<file path="config.mk">
export PLATFORM = asap7
export DESIGN_NAME = fetch_unit_flat
export DESIGN_NICKNAME = d
export VERILOG_FILES = /design/src/rtl/fetch_unit_if.sv /design/src/rtl/fetch_unit.sv /design/src/flat_wrapper.sv
export SDC_FILE = /design/constraint.sdc
export NUM_CORES = 1
export LEC_CHECK = 0
export ABC_CLOCK_PERIOD_IN_PS = 1450
export BUFFER_PORTS_ARGS = -buffer_cell BUFx2_ASAP7_75t_R
export CORE_MARGIN = 1.2
export CORE_UTILIZATION = 60
export CORNER = WC
export DETAILED_ROUTE_END_ITERATION = 8
export PLACE_DENSITY = 0.92
export SLEW_MARGIN = 20
export SYNTH_ARGS = -nofsm -noshare
export SYNTH_HDL_FRONTEND = slang
export SYNTH_SLANG_ARGS = --single-unit
</file>
<file path="constraint.sdc">
# times in ps, capacitances in fF
create_clock -name clk -period 1450 [get_ports clk]
set_input_delay 217.5 -clock clk [delete_from_list [all_inputs] [get_ports clk]]
set_output_delay 217.5 -clock clk [all_outputs]
set_load 1 [all_outputs]
</file>
<file path="src/rtl/fetch_unit_if.sv">
// Instruction-memory fetch bus between fetch_unit (master) and instruction memory (slave).
// One request is outstanding at a time; imemAddr stays stable until imemAck.
interface fetch_unit_if;
  logic        imemReq;
  logic [31:0] imemAddr;
  logic        imemAck;
  logic [31:0] imemData;

  modport master (
    output imemReq,
    output imemAddr,
    input  imemAck,
    input  imemData
  );

  modport slave (
    input  imemReq,
    input  imemAddr,
    output imemAck,
    output imemData
  );
endinterface

</file>
<file path="src/rtl/fetch_unit.sv">
// Instruction fetch stage: PC register, BOOT/FETCH/EXEC sequencing over the imem handshake,
// next-PC selection (PC+4 / branch / jump / jr) and the retired-instruction counter.
module fetch_unit #(
  parameter logic [31:0] RESET_PC = 32'h0000_0000
) (
  input  logic         clk,
  input  logic         rst_n,
  fetch_unit_if.master imem,
  input  logic [1:0]   pcSrc,
  input  logic [31:0]  jrAddr,
  input  logic         execHold,
  output logic [31:0]  instr,
  output logic [5:0]   opCode,
  output logic [5:0]   func,
  output logic [31:0]  pcPlus4,
  output logic         instrValid,
  output logic         pcMisalign,
  output logic [31:0]  instrCount
);

  localparam logic [1:0] ST_BOOT  = 2'd0;
  localparam logic [1:0] ST_FETCH = 2'd1;
  localparam logic [1:0] ST_EXEC  = 2'd2;

  logic [1:0]  state_r;
  logic [31:0] pc_r;
  logic [31:0] instr_r;
  logic [31:0] count_r;
  logic        misalign_r;
  logic        commit_s;
  logic        jr_misalign_s;
  logic [31:0] next_pc_s;

  // Next PC; branch offset is relative to PC+4, jump keeps the PC+4 region bits.
  function automatic logic [31:0] calc_next_pc(
    input logic [1:0]  src,
    input logic [31:0] pc,
    input logic [31:0] ir,
    input logic [31:0] jr
  );
    logic [31:0] pc4;
    pc4 = pc + 32'd4;
    case (src)
      2'd0:    calc_next_pc = pc4;
      2'd1:    calc_next_pc = pc4 + {{14{ir[15]}}, ir[15:0], 2'b00};
      2'd2:    calc_next_pc = {pc4[31:28], ir[25:0], 2'b00};
      2'd3:    calc_next_pc = {jr[31:2], 2'b00};
      default: calc_next_pc = pc4;
    endcase
  endfunction

  // Commit qualification and next-PC selection for the current execute window.
  always_comb begin
    commit_s      = 1'b0;
    jr_misalign_s = 1'b0;
    next_pc_s     = calc_next_pc(pcSrc, pc_r, instr_r, jrAddr);
    if (state_r == ST_EXEC) begin
      commit_s = ~execHold;
    end else begin
      commit_s = 1'b0;
    end
    if (commit_s && (pcSrc == 2'd3) && (jrAddr[1:0] != 2'b00)) begin
      jr_misalign_s = 1'b1;
    end else begin
      jr_misalign_s = 1'b0;
    end
  end

  // Fetch sequencer; an unused encoding falls back to BOOT.
  always_ff @(posedge clk or negedge rst_n) begin
    if (!rst_n) begin
      state_r <= ST_BOOT;
    end else begin
      case (state_r)
        ST_BOOT:  state_r <= ST_FETCH;
        ST_FETCH: state_r <= imem.imemAck ? ST_EXEC : ST_FETCH;
        ST_EXEC:  state_r <= commit_s ? ST_FETCH : ST_EXEC;
        default:  state_r <= ST_BOOT;
      endcase
    end
  end

  // Instruction register captures only on an ack seen while fetching.
  always_ff @(posedge clk or negedge rst_n) begin
    if (!rst_n) begin
      instr_r <= 32'h0000_0000;
    end else if ((state_r == ST_FETCH) && imem.imemAck) begin
      instr_r <= imem.imemData;
    end else begin
      instr_r <= instr_r;
    end
  end

  // PC and retire counter advance together at the end of each execute window.
  always_ff @(posedge clk or negedge rst_n) begin
    if (!rst_n) begin
      pc_r    <= RESET_PC;
      count_r <= 32'h0000_0000;
    end else if (commit_s) begin
      pc_r    <= next_pc_s;
      count_r <= count_r + 32'd1;
    end else begin
      pc_r    <= pc_r;
      count_r <= count_r;
    end
  end

  // Sticky misaligned-jr flag, cleared only by reset.
  always_ff @(posedge clk or negedge rst_n) begin
    if (!rst_n) begin
      misalign_r <= 1'b0;
    end else if (jr_misalign_s) begin
      misalign_r <= 1'b1;
    end else begin
      misalign_r <= misalign_r;
    end
  end

  assign imem.imemReq  = (state_r == ST_FETCH);
  assign imem.imemAddr = pc_r;
  assign instrValid    = (state_r == ST_EXEC);
  assign instr         = instr_r;
  assign opCode        = instr_r[31:26];
  assign func          = instr_r[5:0];
  assign pcPlus4       = pc_r + 32'd4;
  assign pcMisalign    = misalign_r;
  assign instrCount    = count_r;

endmodule

</file>
<file path="src/flat_wrapper.sv">
// flat-port wrapper written by rule: the top's interface ports become plain ports
module fetch_unit_flat 
#(
  parameter logic [31:0] RESET_PC = 32'h0000_0000
)
  (clk, rst_n, pcSrc, jrAddr, execHold, instr, opCode, func, pcPlus4, instrValid, pcMisalign, instrCount, imem_imemReq, imem_imemAddr, imem_imemAck, imem_imemData);
  fetch_unit_if imem_i ();
  input  logic clk;
  input  logic rst_n;
  input  logic [1:0] pcSrc;
  input  logic [31:0] jrAddr;
  input  logic execHold;
  output logic [31:0] instr;
  output logic [5:0] opCode;
  output logic [5:0] func;
  output logic [31:0] pcPlus4;
  output logic instrValid;
  output logic pcMisalign;
  output logic [31:0] instrCount;
  output wire logic [$bits(imem_i.imemReq)-1:0] imem_imemReq;
  output wire logic [$bits(imem_i.imemAddr)-1:0] imem_imemAddr;
  input wire logic [$bits(imem_i.imemAck)-1:0] imem_imemAck;
  input wire logic [$bits(imem_i.imemData)-1:0] imem_imemData;
  assign imem_imemReq = imem_i.imemReq;
  assign imem_imemAddr = imem_i.imemAddr;
  assign imem_i.imemAck = imem_imemAck;
  assign imem_i.imemData = imem_imemData;
  fetch_unit #(.RESET_PC(RESET_PC)) u_core (.clk(clk), .rst_n(rst_n), .imem(imem_i), .pcSrc(pcSrc), .jrAddr(jrAddr), .execHold(execHold), .instr(instr), .opCode(opCode), .func(func), .pcPlus4(pcPlus4), .instrValid(instrValid), .pcMisalign(pcMisalign), .instrCount(instrCount));
endmodule
</file>
==> results of run 1 <==
==> how the worst min path moves through the flow <==
stage | startpoint | cells after the start | endpoint
2_1_floorplan | u_core.imem.imemAddr[25] | 1 | u_core.imem.imemAddr[25]
3_3_place_gp | u_core.imem.imemAddr[25] | 1 | u_core.imem.imemAddr[25]
3_5_place_dp | u_core.imem.imemAddr[25] | 1 | u_core.imem.imemAddr[25]
4_1_cts | u_core.imem.imemAddr[25] | 1 | u_core.imem.imemAddr[25]
5_1_grt | u_core.imem.imemAddr[25] | 1 | u_core.imem.imemAddr[25]
6_report | u_core.imem.imemAddr[25] | 1 | u_core.imem.imemAddr[25]
==> routing by layer <==
layer  up-vias  GRT usage (%)  routed length, um
M7           -              0                  0
M4         150          5.452                580
M5           2          3.414                145
M3        1064          26.55               1556
M6           0              0                  0
M2        5752          29.82                989
M1        3873              -                  -
==> flip-flops by register name (all words and copies together) (netlist names) <==
register and count:
u_core.pcMisalign 1, u_core.imem.imemAddr 30, u_core.instrCount 32, u_core.state_r 2, u_core.instr 32
==> critical path: stages, from the launching register on <==
cell	delay (ps)
DFFASRHQNx1_ASAP7_75t_R	169
OR4x1_ASAP7_75t_R	134
OR3x1_ASAP7_75t_R	65
BUFx2_ASAP7_75t_R	73
OR4x1_ASAP7_75t_R	92
OR3x1_ASAP7_75t_R	64
NAND2x1_ASAP7_75t_R	31
INVx1_ASAP7_75t_R	22
BUFx2_ASAP7_75t_R	34
==> cell type report <==
class	count	area (um2)
multi-input cells	708	79.62
fillers	997	59.75
flip-flops and latches	97	36.77
repair buffers	220	16.49
inverters	130	5.847
tie cells	101	4.418
well taps	106	3.091
clock inverters	7	1.735
clock buffers	9	0.9185
==> synth_stat cells, types with 25 or more instances <==
master                   number  area share (%)
OR4x1_ASAP7_75t_R            34             2.7
OR2x2_ASAP7_75t_R            27             1.8
AND2x2_ASAP7_75t_R           80             5.4
INVx1_ASAP7_75t_R           123             4.2
AO21x1_ASAP7_75t_R           88             6.0
OAI21x1_ASAP7_75t_R          25             2.3
DFFASRHQNx1_ASAP7_75t_R      97              28
NAND2x1_ASAP7_75t_R          40             2.7
OR3x1_ASAP7_75t_R            50             3.4
NOR2x1_ASAP7_75t_R           32             2.2
OA21x2_ASAP7_75t_R           44             3.5
XNOR2x2_ASAP7_75t_R          80             9.9
AND3x1_ASAP7_75t_R           36             2.4
BUFx2_ASAP7_75t_R            69             3.9
==> logic make-up after synthesis <==
kind of cell	synth area share [%]
buffers and inverters	9.800
AOI/OAI and AO/OA	24.71
DFF	28.47
and+or+nand+nor	24.74
xor gates and xnor gates	11.64
other	0.06774
adders and majority gates	0.5645
==> stage by stage <==
stage / setup slack [ps] / power (mW)
floorplan: 666.7 / 0.4447
global placement: 551.6 / 0.5054
detailed placement: 539.7 / 0.5109
CTS: 442.6 / 0.5518
global route: 417.4 / 0.5750
finish: 434.5 / 0.5551
==> placed cells by master, fill, tap and decap left out, types with 4 or more instances in the layout <==
master / count
AND5x1_ASAP7_75t_R: 5
AND4x1_ASAP7_75t_R: 11
MAJx2_ASAP7_75t_R: 4
OA21x2_ASAP7_75t_R: 44
AND2x2_ASAP7_75t_R: 80
OR2x2_ASAP7_75t_R: 27
INVx1_ASAP7_75t_R: 121
DFFASRHQNx1_ASAP7_75t_R: 97
BUFx2_ASAP7_75t_R: 214
NAND3x1_ASAP7_75t_R: 4
AND3x1_ASAP7_75t_R: 36
AOI221x1_ASAP7_75t_R: 5
AO22x1_ASAP7_75t_R: 7
XOR2x2_ASAP7_75t_R: 5
OA31x2_ASAP7_75t_R: 4
NOR2x1_ASAP7_75t_R: 32
OAI21x1_ASAP7_75t_R: 25
AO21x1_ASAP7_75t_R: 88
TIEHIx1_ASAP7_75t_R: 97
AOI21x1_ASAP7_75t_R: 11
AOI22x1_ASAP7_75t_R: 12
BUFx4_ASAP7_75t_R: 10
AOI211x1_ASAP7_75t_R: 8
AO31x2_ASAP7_75t_R: 4
INVx2_ASAP7_75t_R: 7
OR3x1_ASAP7_75t_R: 50
NOR3x1_ASAP7_75t_R: 8
OR5x1_ASAP7_75t_R: 10
OA211x2_ASAP7_75t_R: 17
NAND2x1_ASAP7_75t_R: 40
XNOR2x1_ASAP7_75t_R: 8
AO32x1_ASAP7_75t_R: 7
TIELOx1_ASAP7_75t_R: 4
XNOR2x2_ASAP7_75t_R: 80
AO221x1_ASAP7_75t_R: 21
OR4x1_ASAP7_75t_R: 34
OA22x2_ASAP7_75t_R: 10
==> power breakdown <==
part           switching (mW)  internal [mW]  total (mW)
Combinational           0.186          0.196       0.383
Sequential             0.0368         0.0935       0.131
Clock                  0.0281         0.0131      0.0413
==> load_flow_metrics.sql, run 1 <==
INSERT INTO impl_metrics (metric_group, metric, value, unit) VALUES
('critical_path', 'setup.worst_path.start_class', 'flop', ''),
('min_path', 'hp-class', 'reg2reg', ''),
('cts', 'tritoncts.num_buffers', '9', ''),
('cts', 'worst_skew_pair.late_latency', '106', 'ps'),
('yosys', 'synth-seq-area-share', '28.47', '%'),
('cts', 'post_cts_setup_driven_buffer_insertion_count', '0', ''),
('cts', 'holdBufCountCts', '0', ''),
('floorplanning', 'fp-row-count', '53', ''),
('drt', 'route.antenna.remaining_nets', '0', ''),
('floorplanning', 'start_util', '61.89', '%'),
('floorplanning', 'coreArea', '208.6', 'um2'),
('critical_path', 'cp-end-kind', 'output pin', ''),
('power_and_ir_drop', 'vdd_ir_drop_max', '1339', 'uV'),
('sta', 'maxClockFrequency', '984.7', 'MHz'),
('critical_path', 'timing.rr.end', 'u_core.imem.imemAddr[29]', ''),
('power_and_ir_drop', 'pwr_density_cell', '3729', 'mW/mm2'),
('drt', 'routed_wirelength', '3.272', 'mm'),
('global_route', 'grt_start_max_net_pins', '52', ''),
('sta', 'fin_worst_skew', '9.407', 'ps'),
('yosys', 'synth_ff_type', 'DFFASRHQNx1_ASAP7_75t_R', ''),
('drt', 'vias_per_cell', '7.867', ''),
('yosys', 'syn_area_per_cell', '0.1267', 'um2'),
('status', 'status', 'finished, final reports clean', ''),
('place', 'placement.io_buffers', '208', ''),
('yosys', 'ys.warnings.count', '1', ''),
('sta', 'final_hold_viol_count', '0', ''),
('critical_path', 'worstPathRequired', '1233', 'ps'),
('place', 'finalWeightedCongestion', '0.6149', ''),
('yosys', 'synth_async_sr_flop_share', '100.0', '%'),
('sta', 'finalWorstPathRequiredPeriod', '1016', 'ps'),
('sta', 'worst-slew-pin-transition', '250.1', 'ps'),
('sta', 'finalSetupViolations', '0', ''),
('sta', 'report.final.slew_viol_count', '0', ''),
('final_layout', 'layout.cells.non_filler', '1378', ''),
('yosys', 'post_synth_num_cell_types', '47', ''),
('global_route', 'globalRouteOverflowTotal', '0', ''),
('sta', 'hold_slack', '98.76', 'ps'),
('critical_path', 'crit_path_max_fanout', '22', ''),
('yosys', 'syn-cell-area', '129.1', 'um2'),
('global_route', 'number_of_global_route_vias_before_repair', '9712', ''),
('final_layout', 'drive_gt1_share', '41.43', '%'),
('power_and_ir_drop', 'leakage', '1426', 'nW'),
('cts', 'postCtsResizedCells', '0', ''),
('sta', 'grt_setup_unrepaired', 'false', ''),
('cts', 'numClockSinks', '97', ''),
('global_route', 'wire_length_of_the_first_global_routing_pass', '4.959', 'mm'),
('cts', 'tritoncts', 'built', ''),
('place', 'cells_after_dpl', '1360', ''),
('floorplanning', 'floorplan.io_pins', '213', ''),
('floorplanning', 'die-height', '17.07', 'um'),
('critical_path', 'origin_of_the_critical_flop_to_flop_path', 'u_core.imem.imemAddr[2]', ''),
('final_layout', 'synthToLayoutAreaGrowth', '15.30', '%'),
('cts', 'htree_num_levels', '3', ''),
('critical_path', 'timing.critical_path.arrival', '798', 'ps'),
('sta', 'maxSlewHeadroom', '21.83', '%'),
('sta', 'tns', '0', 'ps'),
('place', 'placement.cell_area', '145.7', 'um2'),
('drt', 'detailed_routing_iterations_pass_1', '5', ''),
('critical_path', 'cp-endpoint', 'pcPlus4[30]', ''),
('yosys', 'synth-seq-cells', '97', ''),
('critical_path', 'rrSetupSlack', '539', 'ps'),
('yosys', 'gate_count_after_technology_mapping', '1019', ''),
('final_layout', 'diodes', '0', ''),
('run', 'timing.max_cap.violations', '0', ''),
('cts', 'root_buffer_cell', 'BUFx4_ASAP7_75t_R', ''),
('drt', 'num_vias', '10840', ''),
('critical_path', 'startpoint', 'u_core.imem.imemAddr[2]', ''),
('critical_path', 'critPathKind', 'reg2out', ''),
('floorplanning', 'die_w', '17.07', 'um'),
('final_layout', 'fin_util', '71.36', '%'),
('place', 'final_hpwl_dp', '2.491', 'mm'),
('cts', 'clkTransAtPathRegs', '58', 'ps'),
('global_route', 'gr-usage-all-layers', '13.33', '%'),
('floorplanning', 'die-area', '291.4', 'um2'),
('drt', 'routedWlPerCell', '2.374', 'um'),
('drt', 'drtIter0Drc', '313', ''),
('drt', 'route.detailed.drc', '0', ''),
('final_layout', 'final_nets', '1338', ''),
('final_layout', 'finalInstanceArea', '148.9', 'um2'),
('sta', 'final.period_utilization', '70.04', '%'),
('critical_path', 'cell_count_of_the_worst_reg_to_reg_path', '12', ''),
('cts', 'cts_max_path_buffers', '2', '');
Power figures use the tool's default switching activity.
==> run 2, diff against run 1 <==
--- a/config.mk
+++ b/config.mk
@@ -5,13 +5,13 @@
 export SDC_FILE = /design/constraint.sdc
 export NUM_CORES = 1
 export LEC_CHECK = 0
-export ABC_CLOCK_PERIOD_IN_PS = 1450
+export ABC_CLOCK_PERIOD_IN_PS = 831
 export BUFFER_PORTS_ARGS = -buffer_cell BUFx2_ASAP7_75t_R
 export CORE_MARGIN = 1.2
-export CORE_UTILIZATION = 60
+export CORE_UTILIZATION = 51
 export CORNER = WC
 export DETAILED_ROUTE_END_ITERATION = 8
-export PLACE_DENSITY = 0.92
+export PLACE_DENSITY = 0.84
 export SLEW_MARGIN = 20
 export SYNTH_ARGS = -nofsm -noshare
 export SYNTH_HDL_FRONTEND = slang
==> constraint.sdc (replaced) <==
# times in ps, capacitances in fF
create_clock -name clk -period 831 [get_ports clk]
set_input_delay 124.65 -clock clk [delete_from_list [all_inputs] [get_ports clk]]
set_output_delay 124.65 -clock clk [all_outputs]
set_load 1 [all_outputs]
==> load_flow_metrics.sql, run 2 (same netlist as run 1, synthesis figures left out) <==
INSERT INTO impl_metrics (metric_group, metric, value, unit) VALUES
('critical_path', 'critPathKind', 'reg2reg', ''),
('place', 'finalWeightedCongestion', '0.5921', ''),
('cts', 'htree_num_levels', '3', ''),
('critical_path', 'timing.critical_path.arrival', '874', 'ps'),
('critical_path', 'startpoint', 'u_core.imem.imemAddr[2]', ''),
('floorplanning', 'die_w', '18.31', 'um'),
('cts', 'postCtsResizedCells', '0', ''),
('sta', 'fin_worst_skew', '10.55', 'ps'),
('final_layout', 'drive_gt1_share', '42.25', '%'),
('drt', 'num_vias', '10780', ''),
('sta', 'finalWorstSetupSlack', '28.41', 'ps'),
('floorplanning', 'floorplan.io_pins', '213', ''),
('global_route', 'grt_start_max_net_pins', '50', ''),
('final_layout', 'layout.cells.non_filler', '1406', ''),
('final_layout', 'final_nets', '1356', ''),
('critical_path', 'cpPeakStageDelay', '138', 'ps'),
('critical_path', 'rrSetupSlack', '28', 'ps'),
('sta', 'worst-slew-pin-transition', '243.1', 'ps'),
('cts', 'tritoncts.num_buffers', '9', ''),
('drt', 'routed_wirelength', '3.407', 'mm'),
('critical_path', 'critical_path_cell_by_cell', 'OR4x1 > BUFx2 > NOR3x1 > XNOR2x2 > OA22x2 > OR4x1 > OA211x2 > OA211x2 > OR4x1 > AND3x1 > AOI21x1', ''),
('cts', 'numClockSinks', '97', ''),
('cts', 'post_cts_setup_driven_buffer_insertion_count', '0', ''),
('critical_path', 'cp-endpoint', 'u_core.imem.imemAddr[27]', ''),
('floorplanning', 'die-area', '335.3', 'um2'),
('critical_path', 'timing.rr.end', 'u_core.imem.imemAddr[27]', ''),
('sta', 'maxClockFrequency', '1246', 'MHz'),
('min_path', 'hp-class', 'in2async', ''),
('power_and_ir_drop', 'power.total', '978.8', 'uW'),
('cts', 'root_buffer_cell', 'BUFx4_ASAP7_75t_R', ''),
('cts', 'tritoncts', 'built', ''),
('cts', 'holdBufCountCts', '0', ''),
('final_layout', 'finalInstanceArea', '150.3', 'um2'),
('drt', 'vias_per_cell', '7.668', ''),
('drt', 'detail_route.wirelength.m2', '1.104', 'mm'),
('cts', 'worst_skew_pair.late_latency', '105', 'ps'),
('power_and_ir_drop', 'vdd_ir_drop_max', '2474', 'uV'),
('sta', 'tns', '0', 'ps'),
('critical_path', 'timing.critical_path.mode_cell', 'OR4x1_ASAP7_75t_R', ''),
('final_layout', 'final_cell_mix', 'BUFx2_ASAP7_75t_R (233), INVx1_ASAP7_75t_R (121), DFFASRHQNx1_ASAP7_75t_R (97), TIEHIx1_ASAP7_75t_R (97), AO21x1_ASAP7_75t_R (88)', ''),
('final_layout', 'synthToLayoutAreaGrowth', '16.36', '%'),
('place', 'placement.io_buffers', '208', ''),
('sta', 'grt_setup_unrepaired', 'false', ''),
('critical_path', 'cp-end-kind', 'flop', ''),
('drt', 'detailroute.wirelength.m4', '503', 'um'),
('global_route', 'globalRouteOverflowTotal', '0', ''),
('drt', 'detailed_routing_iterations_pass_1', '4', ''),
('cts', 'cts_max_path_buffers', '2', ''),
('drt', 'wire_length_on_m3', '1.681', 'mm'),
('critical_path', 'setup.worst_path.start_class', 'flop', ''),
('floorplanning', 'coreArea', '247.8', 'um2'),
('power_and_ir_drop', 'pwr_density_cell', '6514', 'mW/mm2'),
('power_and_ir_drop', 'leakage', '1440', 'nW'),
('drt', 'route.antenna.remaining_nets', '0', ''),
('sta', 'hold_slack', '43.87', 'ps'),
('floorplanning', 'start_util', '52.12', '%'),
('place', 'cells_after_dpl', '1390', ''),
('final_layout', 'final_common_cell', 'BUFx2_ASAP7_75t_R', ''),
('critical_path', 'crit_path_max_fanout', '9', ''),
('sta', 'final.period_utilization', '96.58', '%'),
('final_layout', 'fin_util', '60.64', '%'),
('cts', 'clkTransAtPathRegs', '54', 'ps'),
('global_route', 'wire_length_of_the_first_global_routing_pass', '5.207', 'mm'),
('sta', 'final_hold_viol_count', '0', ''),
('run', 'timing.max_cap.violations', '0', ''),
('critical_path', 'slowest_stage', 'DFFASRHQNx1_ASAP7_75t_R', ''),
('critical_path', 'origin_of_the_critical_flop_to_flop_path', 'u_core.imem.imemAddr[2]', ''),
('sta', 'finalSetupViolations', '0', ''),
('sta', 'finalWorstPathRequiredPeriod', '802.6', 'ps'),
('global_route', 'number_of_global_route_vias_before_repair', '9838', ''),
('floorplanning', 'die-height', '18.31', 'um'),
('drt', 'route.detailed.drc', '0', ''),
('drt', 'routedWlPerCell', '2.423', 'um'),
('status', 'status', 'finished, final reports clean', ''),
('final_layout', 'diodes', '0', ''),
('critical_path', 'worstPathRequired', '902', 'ps'),
('critical_path', 'cell_count_of_the_worst_reg_to_reg_path', '11', ''),
('place', 'final_hpwl_dp', '2.637', 'mm'),
('drt', 'drtIter0Drc', '265', ''),
('sta', 'maxSlewHeadroom', '24.04', '%'),
('place', 'pre_cts_ws', '39.99', 'ps'),
('global_route', 'gr-usage-all-layers', '11.90', '%'),
('place', 'placement.cell_area', '147.6', 'um2'),
('floorplanning', 'fp-row-count', '58', ''),
('sta', 'report.final.slew_viol_count', '0', '');
[run 2: changes by cell type in the layout (fill, tap and decap cells not counted), sizes merged]
cell / previous run / this run
BUF: 229 / 247
[run 2: cell type report]
class	count	area, um2
Fill cell	1301	97.51
Multi-Input combinational cell	708	79.62
Sequential cell	97	36.77
Timing Repair Buffer	238	17.53
Inverter	130	5.847
Tie cell	101	4.418
Tap cell	116	3.383
Clock inverter	7	1.779
Clock buffer	9	0.9185
[run 2: worst min path at each step]
stage,start,to
2_1_floorplan,u_core.imem.imemAddr[25],u_core.imem.imemAddr[25]
3_3_place_gp,u_core.imem.imemAddr[25],u_core.imem.imemAddr[25]
3_5_place_dp,u_core.imem.imemAddr[25],u_core.imem.imemAddr[25]
4_1_cts,execHold,u_core.state_r[1]
5_1_grt,rst_n,u_core.instr[13]
6_report,rst_n,u_core.instr[13]
[run 2: power breakdown]
group | total (mW) | switching (mW) | internal (mW)
registers | 0.215 | 0.0518 | 0.163
clock network | 0.0722 | 0.0492 | 0.0230
logic | 0.691 | 0.343 | 0.348
[run 2: critical path: cells and delay by family (launching register included)]
family | cells | cell delay [ps]
AOI/OAI and AO/OA | 4 | 206
xor gates and xnor gates | 1 | 76
buffers and inverters | 1 | 59
DFF | 1 | 138
and+or+nand+nor | 5 | 290
[run 2: layer usage]
metal  track usage (%)  vias up  share of wire [%]
M6                   0        0                  0
M1                   -     3908                  -
M7                   0        -                  0
M3               24.36      917                 49
M2               26.51     5812                 32
M5               2.819        0                3.4
M4               4.386      144                 15
==> run 3, diff against run 2 <==
--- a/config.mk
+++ b/config.mk
@@ -12,6 +12,7 @@
 export CORNER = WC
 export DETAILED_ROUTE_END_ITERATION = 8
 export PLACE_DENSITY = 0.84
+export REMOVE_ABC_BUFFERS = 1
 export SLEW_MARGIN = 20
 export SYNTH_ARGS = -nofsm -noshare
 export SYNTH_HDL_FRONTEND = slang
==> load_flow_metrics.sql, run 3 (same netlist as run 1, synthesis figures left out) <==
INSERT INTO impl_metrics (metric_group, metric, value, unit) VALUES
('cts', 'root_buffer_cell', 'BUFx4_ASAP7_75t_R', ''),
('drt', 'route.antenna.remaining_nets', '0', ''),
('run', 'timing.max_cap.violations', '0', ''),
('sta', 'finalSetupViolations', '0', ''),
('floorplanning', 'start_util', '52.12', '%'),
('sta', 'final_hold_viol_count', '0', ''),
('place', 'pre_cts_ws', '46.59', 'ps'),
('sta', 'fin_worst_skew', '8.823', 'ps'),
('power_and_ir_drop', 'pwr_density_cell', '6498', 'mW/mm2'),
('drt', 'route.detailed.drc', '0', ''),
('sta', 'maxClockFrequency', '1256', 'MHz'),
('final_layout', 'register_area', '36.77', 'um2'),
('floorplanning', 'die_w', '18.31', 'um'),
('sta', 'final.period_utilization', '95.80', '%'),
('power_and_ir_drop', 'power.total', '972.2', 'uW'),
('sta', 'finalWorstSetupSlack', '34.90', 'ps'),
('cts', 'post_cts_setup_driven_buffer_insertion_count', '0', ''),
('final_layout', 'final_nets', '1359', ''),
('cts', 'numClockSinks', '97', ''),
('place', 'placement.cell_area', '147.5', 'um2'),
('critical_path', 'worstPathRequired', '901', 'ps'),
('sta', 'grt_setup_unrepaired', 'false', ''),
('global_route', 'gr-usage-all-layers', '11.49', '%'),
('cts', 'holdBufCountCts', '0', ''),
('global_route', 'globalRouteOverflowTotal', '0', ''),
('critical_path', 'critical_path_cell_by_cell', 'OR4x1 > BUFx2 > NOR3x1 > XNOR2x2 > OA22x2 > OR4x1 > OA211x2 > OA211x2 > OR4x1 > AND3x1 > AOI21x1', ''),
('cts', 'tritoncts', 'built', ''),
('final_layout', 'fin_util', '60.39', '%'),
('critical_path', 'cell_count_of_the_worst_reg_to_reg_path', '11', ''),
('floorplanning', 'coreArea', '247.8', 'um2'),
('cts', 'htree_num_levels', '3', ''),
('cts', 'worst_skew_pair.late_latency', '101', 'ps'),
('status', 'status', 'finished, final reports clean', ''),
('critical_path', 'timing.critical_path.arrival', '866', 'ps'),
('power_and_ir_drop', 'vdd_ir_drop_max', '2609', 'uV'),
('critical_path', 'cpPeakStageDelay', '135', 'ps'),
('place', 'cells_after_dpl', '1389', ''),
('global_route', 'wire_length_of_the_first_global_routing_pass', '5.039', 'mm'),
('sta', 'worst-slew-pin-transition', '229.5', 'ps'),
('final_layout', 'layout.cells.non_filler', '1408', ''),
('critical_path', 'slowest_stage', 'DFFASRHQNx1_ASAP7_75t_R', ''),
('floorplanning', 'fp-row-count', '58', ''),
('drt', 'drtIter0Drc', '291', ''),
('power_and_ir_drop', 'leakage', '1442', 'nW'),
('cts', 'postCtsResizedCells', '0', ''),
('cts', 'cts_max_path_buffers', '2', ''),
('sta', 'hold_slack', '50.30', 'ps'),
('power_and_ir_drop', 'p_sw_share', '44.48', '%'),
('min_path', 'hp-class', 'in2async', ''),
('power_and_ir_drop', 'power.clock.fraction', '6.6', '%'),
('drt', 'vias_per_cell', '7.634', ''),
('critical_path', 'setup.worst_path.start_class', 'flop', ''),
('power_and_ir_drop', 'p_switching', '432.4', 'uW'),
('place', 'final_hpwl_dp', '2.542', 'mm'),
('final_layout', 'final_cell_mix', 'BUFx2_ASAP7_75t_R (232), INVx1_ASAP7_75t_R (121), DFFASRHQNx1_ASAP7_75t_R (97), TIEHIx1_ASAP7_75t_R (97), AO21x1_ASAP7_75t_R (88)', ''),
('drt', 'detailed_routing_iterations_pass_1', '4', ''),
('final_layout', 'filler_cell_count', '1323', ''),
('power_and_ir_drop', 'share_comb_of_total_power', '71.3', '%'),
('floorplanning', 'die-area', '335.3', 'um2'),
('power_and_ir_drop', 'part_of_the_power_in_registers', '22.1', '%'),
('final_layout', 'diodes', '0', ''),
('global_route', 'number_of_global_route_vias_before_repair', '9785', ''),
('power_and_ir_drop', 'p_int', '538.3', 'uW'),
('final_layout', 'drive_gt1_share', '42.34', '%'),
('critical_path', 'timing.critical_path.mode_cell', 'OR4x1_ASAP7_75t_R', ''),
('drt', 'num_vias', '10750', ''),
('final_layout', 'synthToLayoutAreaGrowth', '15.86', '%'),
('cts', 'clkTransAtPathRegs', '46', 'ps'),
('sta', 'maxSlewHeadroom', '28.28', '%'),
('floorplanning', 'die-height', '18.31', 'um'),
('sta', 'finalWorstPathRequiredPeriod', '796.1', 'ps'),
('critical_path', 'crit_path_max_fanout', '9', ''),
('critical_path', 'critPathKind', 'reg2reg', ''),
('drt', 'routed_wirelength', '3.295', 'mm'),
('sta', 'tns', '0', 'ps'),
('drt', 'routedWlPerCell', '2.340', 'um'),
('critical_path', 'cp-end-kind', 'flop', ''),
('final_layout', 'multi_input_area', '79.62', 'um2'),
('place', 'finalWeightedCongestion', '0.5970', ''),
('global_route', 'grt_start_max_net_pins', '52', ''),
('floorplanning', 'floorplan.io_pins', '213', ''),
('final_layout', 'final_common_cell', 'BUFx2_ASAP7_75t_R', ''),
('final_layout', 'finalInstanceArea', '149.6', 'um2'),
('cts', 'tritoncts.num_buffers', '9', ''),
('sta', 'report.final.slew_viol_count', '0', ''),
('place', 'placement.io_buffers', '208', '');
## run 3: final timing paths
kind / startpoint / end / slack, ps
worst max-delay path: u_core.imem.imemAddr[2] / u_core.imem.imemAddr[27] / 35
worst min-delay path: rst_n / u_core.imem.imemAddr[28] / 50
worst max register to register: u_core.imem.imemAddr[2] / u_core.imem.imemAddr[27] / 35
worst min register to register: u_core.pcMisalign / u_core.pcMisalign / 99
max in group asynchronous: rst_n / u_core.instrCount[23] / 597
min in group clk: execHold / u_core.state_r[1] / 56
## run 3: cell type report
| cell class | count | share of cell area [%] |
|---|---|---|
| multi-input cells | 708 | 53.22 |
| flip-flops and latches | 97 | 24.58 |
| repair buffers | 241 | 11.97 |
| inverters | 130 | 3.908 |
| tie cells | 101 | 2.953 |
| well taps | 116 | 2.261 |
| clock buffers | 12 | 0.9355 |
| clock inverters | 3 | 0.1851 |
## run 3: critical path, delay by kind of cell, from the launching register on
family	cells	cell delay, ps
flops	1	135
compound gates	4	204
xor+xnor	1	76
simple gates	5	289
buf+inv	1	57
## run 3: power by group through the flow
stage | Sequential, mW | Clock, mW | Combinational, mW
after floorplan | 0.225 | 0 | 0.520
after global placement | 0.216 | 0 | 0.679
after detailed placement | 0.217 | 0 | 0.686
after CTS | 0.214 | 0.0646 | 0.688
after global routing | 0.218 | 0.0679 | 0.723
final | 0.215 | 0.0644 | 0.693
## run 3: routing by layer
metal  track usage [%]  up-vias  wire length (um)
M5               3.293        2               141
M3               23.85      873              1642
M2               25.16     5801              1083
M6                   0        0                 0
M4               3.710      158               427
M7                   0        -                 0
M1                   -     3914                 -
